[src/rtl/return_address_stack_if.sv]
// Fetch-side strobes and predicted-return outputs of the return-address stack.
// The master modport is the fetch/predictor side; the slave modport is the stack itself.
interface return_address_stack_if;
    logic        push;
    logic        pop;
    logic [31:0] new_addr;
    logic        branch_fetched;
    logic        early_branch_flush_ras_adjust;
    logic        branch_retired;
    logic        branch_flush;
    logic        fetch_flush;
    logic [31:0] addr;
    logic        valid;

    modport master (
        output push, pop, new_addr, branch_fetched, early_branch_flush_ras_adjust,
               branch_retired, branch_flush, fetch_flush,
        input  addr, valid
    );

    modport slave (
        input  push, pop, new_addr, branch_fetched, early_branch_flush_ras_adjust,
               branch_retired, branch_flush, fetch_flush,
        output addr, valid
    );
endinterface

[src/rtl/return_address_stack.sv]
// Speculative return-address stack with a FIFO of {read_index, count} checkpoints,
// one per in-flight predicted branch, used to undo speculative push/pop on a mispredict.
module return_address_stack #(
    parameter int DEPTH        = 8,
    parameter int BRANCH_TRACK = 4
) (
    input  logic                    clk,
    input  logic                    rst,
    return_address_stack_if.slave   ras
);
    localparam int IW = $clog2(DEPTH);
    localparam int CW = $clog2(DEPTH + 1);
    localparam int BW = $clog2(BRANCH_TRACK);
    localparam int OW = $clog2(BRANCH_TRACK + 1);

    typedef struct packed {
        logic [IW-1:0] idx;
        logic [CW-1:0] cnt;
    } ckpt_t;

    logic [31:0]   stack_q [DEPTH];
    logic [31:0]   stack_d [DEPTH];
    ckpt_t         ckpt_q [BRANCH_TRACK];
    ckpt_t         ckpt_d [BRANCH_TRACK];
    logic [IW-1:0] read_index_q, read_index_d;
    logic [CW-1:0] count_q, count_d;
    logic [BW-1:0] head_q, head_d, tail_q, tail_d, head_ret;
    logic [OW-1:0] occ_q, occ_d, occ_ret;
    logic          flush;
    logic          enq_overflow;

    always_comb begin
        stack_d      = stack_q;
        ckpt_d       = ckpt_q;
        read_index_d = read_index_q;
        count_d      = count_q;
        head_d       = head_q;
        tail_d       = tail_q;
        occ_d        = occ_q;
        head_ret     = head_q;
        occ_ret      = occ_q;
        enq_overflow = 1'b0;
        flush        = ras.branch_flush | ras.fetch_flush;

        // Retirement happens first so a coincident mispredict restores from the next-oldest branch.
        if (ras.branch_retired && occ_q != '0) begin
            head_ret = head_q + 1'b1;
            occ_ret  = occ_q - 1'b1;
        end

        if (flush) begin
            if (ras.branch_flush && occ_ret != '0) begin
                read_index_d = ckpt_q[head_ret].idx;
                count_d      = ckpt_q[head_ret].cnt;
            end
            head_d = '0;
            tail_d = '0;
            occ_d  = '0;
        end else begin
            head_d = head_ret;
            occ_d  = occ_ret;

            if (ras.push && ras.pop) begin
                stack_d[read_index_q] = ras.new_addr;
            end else if (ras.push) begin
                read_index_d          = read_index_q + 1'b1;
                stack_d[read_index_d] = ras.new_addr;
                count_d = (count_q == CW'(DEPTH)) ? count_q : count_q + 1'b1;
            end else if (ras.pop && count_q != '0) begin
                read_index_d = read_index_q - 1'b1;
                count_d      = count_q - 1'b1;
            end

            // Dropping the youngest entry before enqueueing lets a coincident fetch replace it.
            if (ras.early_branch_flush_ras_adjust && occ_d != '0) begin
                tail_d = tail_q - 1'b1;
                occ_d  = occ_d - 1'b1;
            end
            if (ras.branch_fetched) begin
                enq_overflow   = (occ_d == OW'(BRANCH_TRACK));
                ckpt_d[tail_d] = {read_index_q, count_q};
                tail_d         = tail_d + 1'b1;
                occ_d          = occ_d + 1'b1;
            end
        end
    end

    always_ff @(posedge clk) begin
        if (rst) begin
            read_index_q <= '0;
            count_q      <= '0;
            head_q       <= '0;
            tail_q       <= '0;
            occ_q        <= '0;
        end else begin
            read_index_q <= read_index_d;
            count_q      <= count_d;
            head_q       <= head_d;
            tail_q       <= tail_d;
            occ_q        <= occ_d;
        end
    end

    // Entry storage carries no reset; only the pointers define what is live.
    always_ff @(posedge clk) begin
        if (!rst) begin
            stack_q <= stack_d;
            ckpt_q  <= ckpt_d;
        end
    end

    assign ras.addr  = stack_q[read_index_q];
    assign ras.valid = (count_q != '0);

    no_ckpt_overflow: assert property (@(posedge clk) disable iff (rst) !enq_overflow);

endmodule
[src/flat_wrapper.sv]
// flat-port wrapper written by rule: the top's interface ports become plain ports
module return_address_stack_flat 
#(
    parameter int DEPTH        = 8,
    parameter int BRANCH_TRACK = 4
)
  (clk, rst, ras_push, ras_pop, ras_new_addr, ras_branch_fetched, ras_early_branch_flush_ras_adjust, ras_branch_retired, ras_branch_flush, ras_fetch_flush, ras_addr, ras_valid);
  return_address_stack_if ras_i ();
  input  logic clk;
  input  logic rst;
  input wire logic [$bits(ras_i.push)-1:0] ras_push;
  input wire logic [$bits(ras_i.pop)-1:0] ras_pop;
  input wire logic [$bits(ras_i.new_addr)-1:0] ras_new_addr;
  input wire logic [$bits(ras_i.branch_fetched)-1:0] ras_branch_fetched;
  input wire logic [$bits(ras_i.early_branch_flush_ras_adjust)-1:0] ras_early_branch_flush_ras_adjust;
  input wire logic [$bits(ras_i.branch_retired)-1:0] ras_branch_retired;
  input wire logic [$bits(ras_i.branch_flush)-1:0] ras_branch_flush;
  input wire logic [$bits(ras_i.fetch_flush)-1:0] ras_fetch_flush;
  output wire logic [$bits(ras_i.addr)-1:0] ras_addr;
  output wire logic [$bits(ras_i.valid)-1:0] ras_valid;
  assign ras_i.push = ras_push;
  assign ras_i.pop = ras_pop;
  assign ras_i.new_addr = ras_new_addr;
  assign ras_i.branch_fetched = ras_branch_fetched;
  assign ras_i.early_branch_flush_ras_adjust = ras_early_branch_flush_ras_adjust;
  assign ras_i.branch_retired = ras_branch_retired;
  assign ras_i.branch_flush = ras_branch_flush;
  assign ras_i.fetch_flush = ras_fetch_flush;
  assign ras_addr = ras_i.addr;
  assign ras_valid = ras_i.valid;
  return_address_stack #(.DEPTH(DEPTH), .BRANCH_TRACK(BRANCH_TRACK)) u_core (.clk(clk), .rst(rst), .ras(ras_i));
endmodule
[config.mk]
export PLATFORM = ihp-sg13g2
export DESIGN_NAME = return_address_stack_flat
export DESIGN_NICKNAME = d
export VERILOG_FILES = /design/src/rtl/return_address_stack_if.sv /design/src/rtl/return_address_stack.sv /design/src/flat_wrapper.sv
export SDC_FILE = /design/constraint.sdc
export NUM_CORES = 1
export LEC_CHECK = 0
export BUFFER_PORTS_ARGS = -buffer_cell sg13g2_buf_4
export CAP_MARGIN = 5
export CORE_ASPECT_RATIO = 0.75
export CORE_MARGIN = 17
export CORE_UTILIZATION = 32
export DETAILED_ROUTE_END_ITERATION = 12
export PLACE_DENSITY = 0.45
export SETUP_SLACK_MARGIN = 0.5
export SYNTH_ARGS = -nofsm -noshare
export SYNTH_HDL_FRONTEND = slang
export SYNTH_SLANG_ARGS = --single-unit
[constraint.sdc]
create_clock -name clk -period 1.7 [get_ports clk]
set_clock_uncertainty 0.1 [all_clocks]
set_input_delay 0.17 -clock clk [delete_from_list [all_inputs] [get_ports clk]]
set_output_delay 0.17 -clock clk [all_outputs]
set_load 0.05 [all_outputs]
==> reports/results.ini, run 1 <==
[power_and_ir_drop]
p_per_area_nw_per_um2=525.9
ir_drop_uv=5469
switchingPower_uw=3267
power_frac_clock_pct=34.0
swShare_pct=17.16
comb_power_share_pct=11.0
intPower_uw=15760
p_leak_uw=3.044
seqPwrFrac_pct=55.0

[synthesis]
syn_area_per_cell_um2=26.38
yosysTopAreaCellShare_pct=56.53
ys_seq_elements=298
synth_area_leaders=dfrbpq_1, mux2_1, mux4_1, buf_1, buf_8
yosys.area_share.simple_pct=3.815
synthXorXnorAreaFrac_pct=0.6744
synthMuxAreaShare_pct=32.72
synth-compound-area-share_pct=1.833
ys.warnings.count=1
synth_area_leader_cell=dfrbpq_1
syn_inst=979
synth_cell_types=34
netlist_area_um2=25830
synth_comb_area_leader=multiplexers
seq_area_frac_synth_pct=56.53

[hold_path]
worstHoldEndpoint=u_core.occ_q[2]
min_from=ras_branch_retired
min_path_cells=3
hp-class=input pin to flip-flop

[placement]
gp_congestion=0.4640
dp_hpwl_um=33740
port_buffers=73
postPlaceCellArea_um2=29220

[cts]
h-tree-depth=3
cts_buffer_depth=3
cts_tree=built
clk_latency_ps=280
numCtsBuffers=47
clock-sinks=298
cts_root_buf=buf_16
clk_pin_slew_ps=30

[floorplan]
ioPinCount=74
start_util_pct=32.61
fp-row-count=64
die_y_um=280.0
dieArea_um2=101400
core-area_um2=79190
tap_cells=0
dieWidth_um=362.0

[route]
wl_metal4_um=257
dr.pass1.iters=4
via_per_inst=5.567
route.detailed.wl_per_inst_um=31.31
wl_um=48470
routed-wl-metal3_um=24500
drt-initial-drc-count=251
wl_metal2_um=23720
highest_layer=Metal4
vias=8618
drc_errors=0
ant_nets=0

[sta]
tightest_slew_ps=208.7
slew_headroom_pct=91.67
min_period_over_period_pct=88.26
hold_violations=0
period_needed_ps=1500
fin_setup_tns_ps=0
fmax_mhz=666.5
rsz0062_at_grt=true
finalSetupViolations=0
slew_violations=0
drv_fanout=0

[critical_path]
path_max_fanout=7
start_kind=flip-flop
arrival_ps=1230
r2r_slack_ps=200
cp-end-kind=primary output
regToRegStartpoint=u_core.read_index_q[0]
reg2reg_depth=9
timing.rr.end=u_core.stack_q[200]
critPathRequiredTime_ps=1430
critPathKind=flip-flop to primary output

[grt]
grt_pass1_vias=9526
grt_start_max_net_pins=9
grt_overflow=0
antenna_found_initial=0
track_usage_pct=6.218
grt_pass1_wl_um=71810

[finish]
drive_above_1_share_pct=21.25
design_area_um2=36190
nets=1588
area_growth_pct=40.12
n_antenna_cell=0

[job]
cap_violations=0

[run_status]
outcome=complete, no violations

[final cells by class]
class / count / area (µm²)
tie: 298 / 2163
multi-input combinational: 559 / 10200
timing repair buffer: 331 / 6860
clock buffer: 50 / 2268
inverter: 12 / 85.28
sequential: 298 / 14610
fill: 4335 / 43010
[flip-flops by register name, indices dropped and copies added (netlist names)]
| register | cells |
|---|---|
| u_core.ckpt_q | 28 |
| u_core.count_q | 4 |
| u_core.head_q | 2 |
| u_core.occ_q | 3 |
| u_core.read_index_q | 3 |
| u_core.stack_q | 256 |
| u_core.tail_q | 2 |
[cell usage after synthesis]
library cell  instances
nor2b_2               1
or4_1                 1
nor3_1               12
buf_4                 6
o21ai_1              22
tiehi                 1
and3_1                3
buf_1                68
a221oi_1              8
or2_1                 4
xnor2_1               7
nand3_1               6
nand2b_2              1
a22oi_1               3
dfrbpq_1            298
nor2_2                6
or3_1                 1
mux2_1              325
a21o_1                2
a21oi_1              11
nor4_1                2
nand2b_1              9
and4_1                3
nor2b_1               6
nand2_1              14
xor2_1                5
inv_1                12
mux4_1               67
nand4_1               3
nor2_1               26
and2_1               10
buf_8                12
buf_2                23
nand3b_1              1
[cell usage in the layout, fill, tap and decap left out, types with 9 or more instances in the layout]
cell type / netlist / layout
nor3_1: 12 / 10
and2_1: 10 / 9
mux2_1: 325 / 299
nand2b_1: 9 / 9
nand2_2: 0 / 9
nor2_1: 26 / 24
mux2_2: 0 / 26
buf_1: 68 / 79
inv_1: 12 / 9
mux4_1: 67 / 67
dfrbpq_1: 298 / 293
buf_2: 23 / 17
buf_8: 12 / 86
dlygate4sd3_1: 0 / 33
buf_16: 0 / 111
o21ai_1: 22 / 22
buf_4: 6 / 55
tiehi: 1 / 298
[cell families (layout without fill, tap and decap cells)]
kind of cell | Yosys count | after routing
muxes | 392 | 392
AOI/OAI and AO/OA | 46 | 46
and+or+nand+nor | 109 | 109
buffers and inverters | 121 | 393
DFF | 298 | 298
xor gates and xnor gates | 12 | 12
other | 1 | 298
[repair_timing]
item	CTS	global route
pin swaps	16	19
hold buffers	33	0
setup buffers	45	63
endpoints found under the setup margin	322	327
cloned	0	0
gates resized for setup	160	187
hold endpoints to repair	234	0
[critical path: stages, from the launching register on]
cell and delay, ps:
dfrbpq_2 250, buf_8 130, buf_16 90, mux4_1 230
mux2_2 160, buf_8 100
[through the flow]
step	hold WS (ps)	total power (µW)	util [%]	cells	worst slack (ps)
2_1_floorplan	163.0	11740	-	1276	225.5
4_1_cts	49.06	19070	42.46	1485	137.8
3_3_place_gp	175.4	12280	36.90	1357	34.88
6_report	84.94	19030	45.70	1548	199.6
3_5_place_dp	183.3	12280	36.90	1357	39.65
5_1_grt	45.34	19600	45.70	1548	92.83
[power by group through the flow]
stage | clock [µW] | sequential [µW] | combinational (µW)
after floorplan | 0 | 10500 | 1280
after global placement | 0 | 10500 | 1740
after detailed placement | 0 | 10500 | 1740
after CTS | 6580 | 10500 | 2030
after global routing | 6850 | 10500 | 2250
final | 6470 | 10500 | 2100
[worst max path at each step]
stage / start / end / slack (ps)
global route: u_core.occ_q[1] / u_core.tail_q[0] / 90
finish: u_core.read_index_q[0] / ras_addr[13] / 200
detailed placement: u_core.read_index_q[0] / ras_addr[17] / 40
global placement: u_core.read_index_q[0] / ras_addr[17] / 30
floorplan: u_core.occ_q[1] / u_core.read_index_q[0] / 230
CTS: u_core.read_index_q[1] / ras_addr[30] / 140
[routing by layer]
layer,global-route usage [%],up-vias
Metal1,-,4710
Metal2,13.01,3865
Metal3,11.91,43
Metal4,0,0
Metal5,0,-
Note: power is estimated with default switching activity, not from simulation.
==> run 2, diff against run 1 <==
--- a/config.mk
+++ b/config.mk
@@ -9,9 +9,9 @@
 export CAP_MARGIN = 5
 export CORE_ASPECT_RATIO = 0.75
 export CORE_MARGIN = 17
-export CORE_UTILIZATION = 32
+export CORE_UTILIZATION = 30
 export DETAILED_ROUTE_END_ITERATION = 12
-export PLACE_DENSITY = 0.45
+export PLACE_DENSITY = 0.43
 export SETUP_SLACK_MARGIN = 0.5
 export SYNTH_ARGS = -nofsm -noshare
 export SYNTH_HDL_FRONTEND = slang
==> constraint.sdc (replaced) <==
create_clock -name clk -period 1.6 [get_ports clk]
set_clock_uncertainty 0.1 [all_clocks]
set_input_delay 0.16 -clock clk [delete_from_list [all_inputs] [get_ports clk]]
set_output_delay 0.16 -clock clk [all_outputs]
set_load 0.05 [all_outputs]
==> run 2 against run 1 <==
  * Critical path depth rose by 1
  * Cell area down 4.5%
  * Largest cell class unchanged
  * Setup slack got worse by 120 ps
  * Cell count shrank 3.1%
  * Die area rose by 5.9%
  * Critical path type unchanged
  * First-iteration DRC count is 28% higher
  * Wire length is 1.2% lower
  * Sequential share of layout area rose by 1.9 points
  * Count of clock-buffer cells in the layout is the same
  * Largest power group unchanged
  * Total power grew 6.2%
==> reports/results.ini, run 2 (same netlist as run 1, synthesis figures left out) <==
[run_status]
outcome=complete, no violations

[critical_path]
cp-end-kind=primary output
cp_common_cell=buf_16
timing.rr.end=u_core.read_index_q[0]
r2r_slack_ps=140
crit_slowest_cell=dfrbpq_2
critPathRequiredTime_ps=1340
critPathMaxStageDelay_ps=220
worstPathCellList=buf_2 -> buf_16 -> buf_16 -> mux4_1 -> mux2_2 -> buf_8
crit_family=multiplexers
regToRegStartpoint=u_core.occ_q[2]
arrival_ps=1260
critPathKind=flip-flop to primary output
start_kind=flip-flop
reg2reg_depth=7
path_max_fanout=6
cp.buffers_inverters=4

[power_and_ir_drop]
p_leak_uw=3.422
p_per_area_nw_per_um2=585.2
ir_drop_uv=8649
power_uw=20220

[sta]
period_needed_ps=1520
drv_fanout=0
hold_violations=0
finalWorstSetupSlack_ps=80.03
tightest_slew_ps=249.5
finalSetupViolations=0
fmax_mhz=657.9
slew_headroom_pct=90.05
rsz0062_at_grt=true
slew_violations=0
min_period_over_period_pct=95.00

[cts]
h-tree-depth=3
cts_buffer_depth=3
clock-sinks=298
numCtsBuffers=47
cts_tree=built
clk_latency_ps=270
clk_pin_slew_ps=30
cts_root_buf=buf_16

[hold_path]
min_from=ras_branch_fetched
worstHoldEndpoint=u_core.tail_q[1]
hp-class=input pin to flip-flop
min_path_cells=4

[grt]
grt_pass1_wl_um=72080
grt_pass1_vias=9533
grt_overflow=0
grt_start_max_net_pins=9
track_usage_pct=5.826
antenna_found_initial=0

[route]
routed-wl-metal3_um=23790
ant_nets=0
highest_layer=Metal4
route.detailed.wl_per_inst_um=31.91
drc_errors=0
drt-initial-drc-count=322
wl_um=47870
via_per_inst=5.612
wl_metal4_um=155
dr.pass1.iters=4
wl_metal2_um=23930
vias=8418

[floorplan]
tap_cells=0
core-area_um2=84420
die_y_um=288.1
dieArea_um2=107400
start_util_pct=30.59
fp-row-count=66
dieWidth_um=372.8
ioPinCount=74

[finish]
largest_register_ffs=256
final_cell_mix=tiehi, dfrbpq_1, mux2_1
fillCellCount=4881
nets=1540
design_area_um2=34550
area_growth_pct=33.76
mostFrequentLayoutCell=tiehi
regMostFlops=u_core.stack_q
n_antenna_cell=0
reg_top3=u_core.stack_q x256, u_core.ckpt_q x28, u_core.count_q x4
drive_above_1_share_pct=20.13

[placement]
place_worst_setup_slack_ps=-5.574
gp_congestion=0.4502
port_buffers=73
postPlaceCellArea_um2=29400
dp_hpwl_um=33610

[job]
cap_violations=0

==> run 2: stage by stage <==
stage | util (%) | TNS [ps] | hold WS [ps] | std cells
after floorplan | - | 0 | 162.2 | 1276
after global placement | 34.83 | 0 | 180.3 | 1350
after detailed placement | 34.83 | -18.71 | 180.9 | 1350
after CTS | 39.73 | -0.7169 | 18.37 | 1464
after global routing | 40.92 | -73.61 | 44.76 | 1500
final | 40.92 | 0 | 72.34 | 1500
==> run 2: per-layer routing <==
layer / vias to the layer above / GRT usage [%]
Metal4: 0 / 0
Metal1: 4608 / -
Metal2: 3770 / 12.45
Metal3: 40 / 10.94
Metal5: - / 0
==> run 2: timing repair <==
item	in CTS	in global routing
hold endpoints to repair	260	0
setup endpoints to repair	327	330
resized for setup	135	71
setup buffers	30	36
pin swaps	20	24
hold buffers	34	0
==> run 2: power by group <==
group,switching (µW),total [µW],internal [µW]
sequential,204,11100,10900
combinational,932,2210,1270
clock,2350,6900,4550
total,3490,20200,16700
==> run 2: how the worst max path moves through the flow <==
| stage | to | depth (start not counted) | start | slack (ps) |
|---|---|---|---|---|
| floorplan | u_core.read_index_q[0] | 10 | u_core.occ_q[1] | 130 |
| global placement | ras_addr[16] | 5 | u_core.read_index_q[0] | 20 |
| detailed placement | u_core.stack_q[35] | 8 | ras_branch_flush | -6 |
| CTS | ras_addr[28] | 5 | u_core.read_index_q[0] | -0.7 |
| global route | ras_addr[28] | 6 | u_core.read_index_q[0] | -20 |
| finish | ras_addr[1] | 6 | u_core.read_index_q[0] | 80 |
==> run 2: worst reg2reg max path, stage delays in order, from the launching register on <==
cell	delay (ps)
dfrbpq_1	170
or2_2	150
o21ai_1	190
xnor2_1	170
buf_8	130
mux4_1	220
a221oi_1	150
nor2_1	70
==> run 2: cell type report <==
class	count	area, µm²	area share [%]
Sequential cell	298	14610	42.28
Clock buffer	50	2268	6.565
Multi-Input combinational cell	559	10200	29.53
Inverter	12	72.58	0.2101
Tie cell	298	2163	6.260
Timing Repair Buffer	283	5235	15.15
==> run 3, diff against run 2 <==
--- a/config.mk
+++ b/config.mk
@@ -11,7 +11,6 @@
 export CORE_MARGIN = 17
 export CORE_UTILIZATION = 30
 export DETAILED_ROUTE_END_ITERATION = 12
-export PLACE_DENSITY = 0.43
 export SETUP_SLACK_MARGIN = 0.5
 export SYNTH_ARGS = -nofsm -noshare
 export SYNTH_HDL_FRONTEND = slang
==> run 3 against run 2 <==
  * Via count up 1.5%
  * Utilization down 0.56 points
  * Non-clock buffer count down 9
  * Flip-flop and latch count unchanged
  * Sequential share of layout area up 0.58 points
  * Register-to-register slack about the same
  * Critical path type unchanged
  * Critical endpoint is now ras_addr[7]
  * Highest routed layer is now Metal5
==> reports/results.ini, run 3 (same netlist as run 1, synthesis figures left out) <==
[sta]
fin_setup_tns_ps=0
finalSetupViolations=0
min_period_over_period_pct=93.03
slew_headroom_pct=91.42
slew_violations=0
tightest_slew_ps=215.2
drv_fanout=0
rsz0062_at_grt=true
period_needed_ps=1488
fmax_mhz=671.8
hold_violations=0

[power_and_ir_drop]
ir_drop_uv=7044
comb_power_share_pct=10.9
p_per_area_nw_per_um2=591.5
seqPwrFrac_pct=55.2
power_uw=20150
switchingPower_uw=3440
p_leak_uw=3.444
swShare_pct=17.07
power_frac_clock_pct=34.0
intPower_uw=16710

[finish]
regMostFlops=u_core.stack_q
final_util_pct=40.36
reg_top3=u_core.stack_q x256, u_core.ckpt_q x28, u_core.count_q x4
mostFrequentLayoutCell=tiehi
drive_above_1_share_pct=19.38
fillCellCount=4867
final_cell_mix=tiehi, dfrbpq_1, mux2_1
n_antenna_cell=0
nets=1531
area_growth_pct=31.93
largest_register_ffs=256

[grt]
grt_overflow=0
grtUsagemetal3_pct=9.320
grt_pass1_wl_um=70020
antenna_found_initial=0
busiest_layer=Metal2
grt_start_max_net_pins=9
metal4_usage_pct=0
track_usage_pct=5.530
grt_pass1_vias=9482
grtUsagemetal2_pct=13.11

[floorplan]
start_util_pct=30.59
ioPinCount=74
die_y_um=288.1
tap_cells=0
dieWidth_um=372.8
fp-row-count=66
core-area_um2=84420
dieArea_um2=107400

[critical_path]
critPathRequiredTime_ps=1340
arrival_ps=1230
path_max_fanout=8
cp-end-kind=primary output
critPathKind=flip-flop to primary output
start_kind=flip-flop

[route]
routed-wl-metal3_um=20620
wl_metal4_um=354
route.detailed.wl_per_inst_um=30.69
vias=8543
dr.pass1.iters=5
wl_metal2_um=24780
drc_errors=0
drt-initial-drc-count=299
ant_nets=0
wl_um=45750
via_per_inst=5.730

[run_status]
outcome=complete, no violations

[cts]
clk_pin_slew_ps=20
clk_latency_ps=270
cts_buffer_depth=3
h-tree-depth=3
cts_root_buf=buf_16
clock-sinks=298
cts_tree=built
numCtsBuffers=47

[placement]
port_buffers=73
dp_hpwl_um=32410
gp_congestion=0.4519

[job]
cap_violations=0

[hold_path]
hp-class=input pin to flip-flop

==> run 3: layout make-up <==
type                            instances  area (µm²)  area share [%]
Inverter                               12       78.02          0.2290
Timing Repair Buffer                  274        4776           14.02
Clock buffer                           50        2268           6.656
Tie cell                              298        2163           6.348
Sequential cell                       298       14600           42.86
Multi-Input combinational cell        559       10180           29.89
==> run 3: worst max-delay path, stage by stage, from the launching register on <==
cell and delay (ps):
dfrbpq_2 250, buf_8 130, buf_16 90, mux4_1 230
mux2_2 150, buf_8 90
==> run 3: metal layers <==
| metal | vias up | part of all wire [%] |
|---|---|---|
| Metal1 | 4592 | - |
| Metal2 | 3852 | 54 |
| Metal3 | 97 | 45 |
| Metal4 | 2 | 0.77 |
| Metal5 | - | 0.0044 |
==> run 3: path summary, 6_finish.rpt <==
kind	from	to	slack, ps	cells after the start
worst max-delay path	u_core.read_index_q[0]	ras_addr[7]	110	5
worst max register to register	u_core.read_index_q[0]	u_core.stack_q[185]	140	9
worst min register to register	u_core.ckpt_q[12]	u_core.ckpt_q[12]	190	2
worst min-delay path	ras_branch_retired	u_core.occ_q[2]	90	3
==> run 3: repair_timing <==
item	CTS	global route
pin swaps	8	17
resized for setup	111	41
endpoints found under the hold margin	256	0
endpoints found under the setup margin	325	329
setup buffers	31	21
hold buffers	34	0
==> run 3: power by group through the flow <==
stage               sequential [µW]  combinational [µW]  clock (µW)
CTS                           11100                2210        6910
detailed placement            11200                1870           0
finish                        11100                2200        6840
global route                  11200                2340        7190
floorplan                     11100                1380           0
global placement              11200                1850           0
==> run 3: per-stage QoR <==
| stage | instance area [µm²] | setup slack, ps | hold WS (ps) | instances |
|---|---|---|---|---|
| 6_report | 34070 | 111.6 | 86.65 | 1491 |
| 5_1_grt | 34070 | 2.746 | 64.30 | 1491 |
| 4_1_cts | 33550 | 49.44 | 35.59 | 1470 |
| 3_5_place_dp | 29530 | 63.97 | 190.5 | 1355 |
| 3_3_place_gp | 29530 | 72.81 | 180.1 | 1355 |
| 2_1_floorplan | 28660 | 125.5 | 162.2 | 1276 |
